==> src/rtl/register_file_if.sv <==
// Register-file access bundle: two read ports and one write port.
// The core (master) drives the indices and write data; the register file (slave) returns the read data.
interface register_file_if #(
    parameter int DataWidth = 32,
    parameter int AddrWidth = 5
);
    logic        [AddrWidth-1:0] rs1;
    logic signed [DataWidth-1:0] rs1_data_out;
    logic        [AddrWidth-1:0] rs2;
    logic signed [DataWidth-1:0] rs2_data_out;
    logic        [AddrWidth-1:0] rd;
    logic                        rd_write_enable;
    logic        [DataWidth-1:0] rd_data_in;

    modport master (
        output rs1, rs2, rd, rd_write_enable, rd_data_in,
        input  rs1_data_out, rs2_data_out
    );

    modport slave (
        input  rs1, rs2, rd, rd_write_enable, rd_data_in,
        output rs1_data_out, rs2_data_out
    );
endinterface

==> src/rtl/register_file.sv <==
// 2**AddrWidth x DataWidth general-purpose register file with x0 hardwired to zero.
// Reads are combinational with no write bypass; writes commit on the rising edge.
module register_file #(
    parameter int DataWidth = 32,
    parameter int AddrWidth = 5
) (
    input  logic                  clk,
    input  logic                  rst_n,
    register_file_if.slave        rf
);
    localparam int NumRegs = 2 ** AddrWidth;

    logic [DataWidth-1:0] regs_q [NumRegs];
    logic [DataWidth-1:0] regs_d [NumRegs];

    // Next-state storage: a single enabled write to any index except x0.
    always_comb begin
        regs_d = regs_q;
        if (rf.rd_write_enable && (rf.rd != {AddrWidth{1'b0}})) begin
            regs_d[rf.rd] = rf.rd_data_in;
        end else begin
            regs_d = regs_q;
        end
    end

    // Storage update; reset wins over a coincident write.
    always_ff @(posedge clk) begin
        if (!rst_n) begin
            for (int i = 0; i < NumRegs; i++) begin
                regs_q[i] <= {DataWidth{1'b0}};
            end
        end else begin
            regs_q <= regs_d;
        end
    end

    // x0 is forced at the read mux so it reads zero even before the first reset.
    assign rf.rs1_data_out = (rf.rs1 == {AddrWidth{1'b0}}) ? {DataWidth{1'b0}}
                                                            : $signed(regs_q[rf.rs1]);
    assign rf.rs2_data_out = (rf.rs2 == {AddrWidth{1'b0}}) ? {DataWidth{1'b0}}
                                                            : $signed(regs_q[rf.rs2]);
endmodule

==> src/flat_wrapper.sv <==
// flat-port wrapper written by rule: the top's interface ports become plain ports
module register_file_flat 
#(
    parameter int DataWidth = 32,
    parameter int AddrWidth = 5
)
  (clk, rst_n, rf_rs1, rf_rs2, rf_rd, rf_rd_write_enable, rf_rd_data_in, rf_rs1_data_out, rf_rs2_data_out);
  register_file_if #(.DataWidth(DataWidth), .AddrWidth(AddrWidth)) rf_i ();
  input  logic clk;
  input  logic rst_n;
  input wire logic [$bits(rf_i.rs1)-1:0] rf_rs1;
  input wire logic [$bits(rf_i.rs2)-1:0] rf_rs2;
  input wire logic [$bits(rf_i.rd)-1:0] rf_rd;
  input wire logic [$bits(rf_i.rd_write_enable)-1:0] rf_rd_write_enable;
  input wire logic [$bits(rf_i.rd_data_in)-1:0] rf_rd_data_in;
  output wire logic [$bits(rf_i.rs1_data_out)-1:0] rf_rs1_data_out;
  output wire logic [$bits(rf_i.rs2_data_out)-1:0] rf_rs2_data_out;
  assign rf_i.rs1 = rf_rs1;
  assign rf_i.rs2 = rf_rs2;
  assign rf_i.rd = rf_rd;
  assign rf_i.rd_write_enable = rf_rd_write_enable;
  assign rf_i.rd_data_in = rf_rd_data_in;
  assign rf_rs1_data_out = rf_i.rs1_data_out;
  assign rf_rs2_data_out = rf_i.rs2_data_out;
  register_file #(.DataWidth(DataWidth), .AddrWidth(AddrWidth)) u_core (.clk(clk), .rst_n(rst_n), .rf(rf_i));
endmodule
==> config.mk <==
export PLATFORM = ihp-sg13g2
export DESIGN_NAME = register_file_flat
export DESIGN_NICKNAME = d
export VERILOG_FILES = /design/src/rtl/register_file_if.sv /design/src/rtl/register_file.sv /design/src/flat_wrapper.sv
export SDC_FILE = /design/constraint.sdc
export NUM_CORES = 2
export LEC_CHECK = 0
export ABC_AREA = 0
export BUFFER_PORTS_ARGS = -buffer_cell sg13g2_buf_2
export CORE_MARGIN = 17
export CORE_UTILIZATION = 52
export CTS_BUF_LIST = sg13g2_buf_2
export CTS_CLUSTER_SIZE = 7
export DETAILED_ROUTE_END_ITERATION = 7
export HOLD_SLACK_MARGIN = 0.1
export PLACE_DENSITY = 0.8
export SYNTH_ARGS = -nofsm -noshare
export SYNTH_HDL_FRONTEND = slang
export SYNTH_SLANG_ARGS = --single-unit
export TNS_END_PERCENT = 30
==> constraint.sdc <==
create_clock -name clk -period 1.69 [get_ports clk]
set_input_delay 0.2535 -clock clk [delete_from_list [all_inputs] [get_ports clk]]
set_output_delay 0.2535 -clock clk [all_outputs]
set_load 0.005 [all_outputs]
==> results.json <==
{
  "clk_pin_slew_ns": 0.06,
  "drt_first_pass_iters": 5,
  "viasPerCell": 6.66,
  "use_metal4_pct": 1.11,
  "grt.overflow.total": 0,
  "synth_top_area_cell": "dfrbpq_1",
  "placed_cells": 6321,
  "required_ns": 1.44,
  "synth_top_cell_area_share_pct": 43.7,
  "synth-seq-cells": 992,
  "tns_ns": -19.19,
  "hold_violations": 0,
  "place.gp.congestion": 0.492,
  "fmax_mhz": 449,
  "final-instance-count-excl-fill": 6906,
  "crit_type": "reg2out",
  "syn_to_final_growth_pct": 16.4,
  "hold-path-cell-count": 5,
  "post-dp-hpwl_um": 210000,
  "holdPathEnd": "u_core.regs_q[148]",
  "vias": 46000,
  "post_dp_cell_area_um2": 123000,
  "total_power_w": 0.0473,
  "yosysSeqAreaShare_pct": 43.7,
  "num_io_pins": 114,
  "timing.rr.end": "u_core.regs_q[944]",
  "grt.busiest_layer": "Metal2",
  "post-route-period-util_pct": 132,
  "hp-start": "rf_rd_data_in[20]",
  "start_kind": "register",
  "routed_wl_um": 278000,
  "crit_fanout": 3,
  "antenna_cells": 0,
  "yosysMostFrequentCell": "mux2_1",
  "max-cap-violations": 0,
  "die_w_um": 497,
  "start_util_pct": 52.6,
  "ir_worst_vdd_mv": 8.05,
  "p_leak_nw": 6040,
  "tightestPinTransition_ns": 0.412,
  "synth_ff_type": "dfrbpq_1",
  "layout.nets": 6820,
  "synthCells": 4793,
  "antenna_found_initial": 2,
  "io_buffer_count": 113,
  "p_comb_share_pct": 10.0,
  "top_register": "u_core.regs_q",
  "fin_crit_ns": 2.23,
  "endpoint_kind": "output port",
  "synth.distinct_cells": 34,
  "cts_tree": "done",
  "cts_htree_levels": 6,
  "layout-drive-gt1-share_pct": 18.8,
  "largest_reg_flops": 992,
  "first_global_vias": 45600,
  "setup_viol": 69,
  "synthesis.yosys.warnings": 1,
  "skew_ns": 0,
  "dieArea_um2": 247000,
  "r2r-start": "u_core.regs_q[944]",
  "die_h_um": 497,
  "hold_slack_ns": 0.270,
  "p_per_area_nw_per_um2": 365,
  "worst-r2r-setup-slack_ns": 0.81,
  "internal-power_w": 0.0384,
  "gr-usage-metal3_pct": 22.5,
  "synthTopCellsByCount": "mux2_1 (1202), and2_1 (995), dfrbpq_1 (992)",
  "power_frac_seq_pct": 67.3,
  "hp-class": "in2reg",
  "switching_share_pct": 18.8,
  "p_clk_share_pct": 22.7,
  "numCtsBuffers": 312,
  "drv_fanout": 1,
  "metal2_usage_pct": 33.8,
  "cts_sinks": 992,
  "final_area_um2": 130000,
  "route.detailed.drc": 0,
  "rsz0062_at_grt": "yes",
  "final_antenna_net_count": 0,
  "r2r_cells": 3,
  "final-max-slew-violation-count": 0,
  "synthTopCellsByArea": "dfrbpq_1 (44%), mux2_1 (20%), mux4_1 (15%)",
  "outcome": "finished with violations",
  "setup_slack_ns": -0.539,
  "coreArea_um2": 211000,
  "grt_use_total_pct": 14.1,
  "grt_max_degree": 17,
  "dr.first_iter.drc_count": 3668,
  "slew_headroom_pct": 83.6,
  "n_tap_cell": 0,
  "cts_buffer_depth": 4,
  "avgSynthCellArea_um2": 23.2,
  "root_buffer": "buf_2",
  "routedWlPerCell_um": 40.3,
  "biggestRegsByFlops": "u_core.regs_q: 992 flops",
  "p_switching_w": 0.00891,
  "grt_pass1_wl_um": 393000,
  "num_rows": 121,
  "failed_checks": "fanout limit, setup timing",
  "syn_area_um2": 111000,
  "worst_ep_arrival_time_ns": 1.98,
  "clock_latency_ns": 0.79
}
-- layout make-up --
class                      instances  area, µm²
inverter                          20        112
fill                            9934      81900
sequential                       992      49000
tie                              992       7200
clock inverter                   113        630
clock buffer                     337       3060
timing repair buffer            1257      16000
multi-input combinational       3195      53500
-- how the worst max path moves through the flow --
stage	from	end	slack, ns	cells after the start
detailed placement	rf_rs1[0]	rf_rs1_data_out[8]	-0.48	11
CTS	u_core.regs_q[958]	rf_rs1_data_out[30]	-0.71	7
global route	u_core.regs_q[958]	rf_rs1_data_out[30]	-0.88	7
global placement	rf_rs1[0]	rf_rs1_data_out[30]	-0.38	9
finish	u_core.regs_q[798]	rf_rs1_data_out[30]	-0.54	6
floorplan	rf_rs1[0]	rf_rs1_data_out[12]	0.30	6
-- layout by cell type (no fill, tap or decap), drive strengths merged --
cell type    synthesis  routed
buf                584    1513
mux2              1202    1202
and2               998     998
tiehi                1     992
dfrbpq             992     992
mux4               447     447
inv                 20     133
a22oi              120     120
dlygate4sd3          0      81
nor2                78      78
nand2               72      72
a21oi               60      60
a221oi              47      47
o21ai               42      42
nand2b              34      34
nor2b               33      33
nor3                28      28
nand3               13      13
and3                 7       7
nand4                5       5
or2                  4       4
a21o                 3       3
or3                  2       2
-- what timing repair did --
| item | 4_1_cts | 5_1_grt |
|---|---|---|
| setup buffers | 43 | 14 |
| endpoints found under the setup margin | 64 | 64 |
| gates resized for setup | 256 | 67 |
| pin swaps | 78 | 38 |
| hold buffers | 56 | 25 |
| hold endpoints to repair | 987 | 76 |
-- power groups by stage --
stage | combinational [W] | sequential [W] | clock, W
3_3_place_gp | 0.00439 | 0.0324 | 0
5_1_grt | 0.00494 | 0.0318 | 0.0115
2_1_floorplan | 0.00315 | 0.0323 | 0
6_report | 0.00473 | 0.0319 | 0.0107
4_1_cts | 0.00456 | 0.0319 | 0.0103
3_5_place_dp | 0.00444 | 0.0324 | 0
-- through the flow --
step                utilization, %  setup slack (ns)
floorplan                        -             0.297
global placement              58.3            -0.383
detailed placement            58.3            -0.476
CTS                           60.9            -0.711
global route                  61.3            -0.883
finish                        61.3            -0.539
-- layer usage --
layer | vias up | wire length [µm]
Metal1 | 21600 | -
Metal2 | 22000 | 136000
Metal3 | 2314 | 122000
Metal4 | 44 | 19700
Metal5 | - | 716
-- cells by family after synthesis --
| family | after synthesis | share of synthesized area [%] |
|---|---|---|
| AO/OA/AOI/OAI | 272 | 2.65 |
| buffers and inverters | 605 | 8.50 |
| flip-flops | 992 | 43.7 |
| multiplexers | 1649 | 34.9 |
| other | 1 | 0.00652 |
| AND/OR/NAND/NOR | 1274 | 10.3 |
-- worst max-delay path, cell delays in order, from the launching register on --
cell	delay (ns)
dfrbpq_2	0.22
mux4_1	0.17
nand2b_1	0.08
a22oi_1	0.08
o21ai_1	0.34
buf_4	0.21
buf_8	0.07
Power figures use the tool's default switching activity.
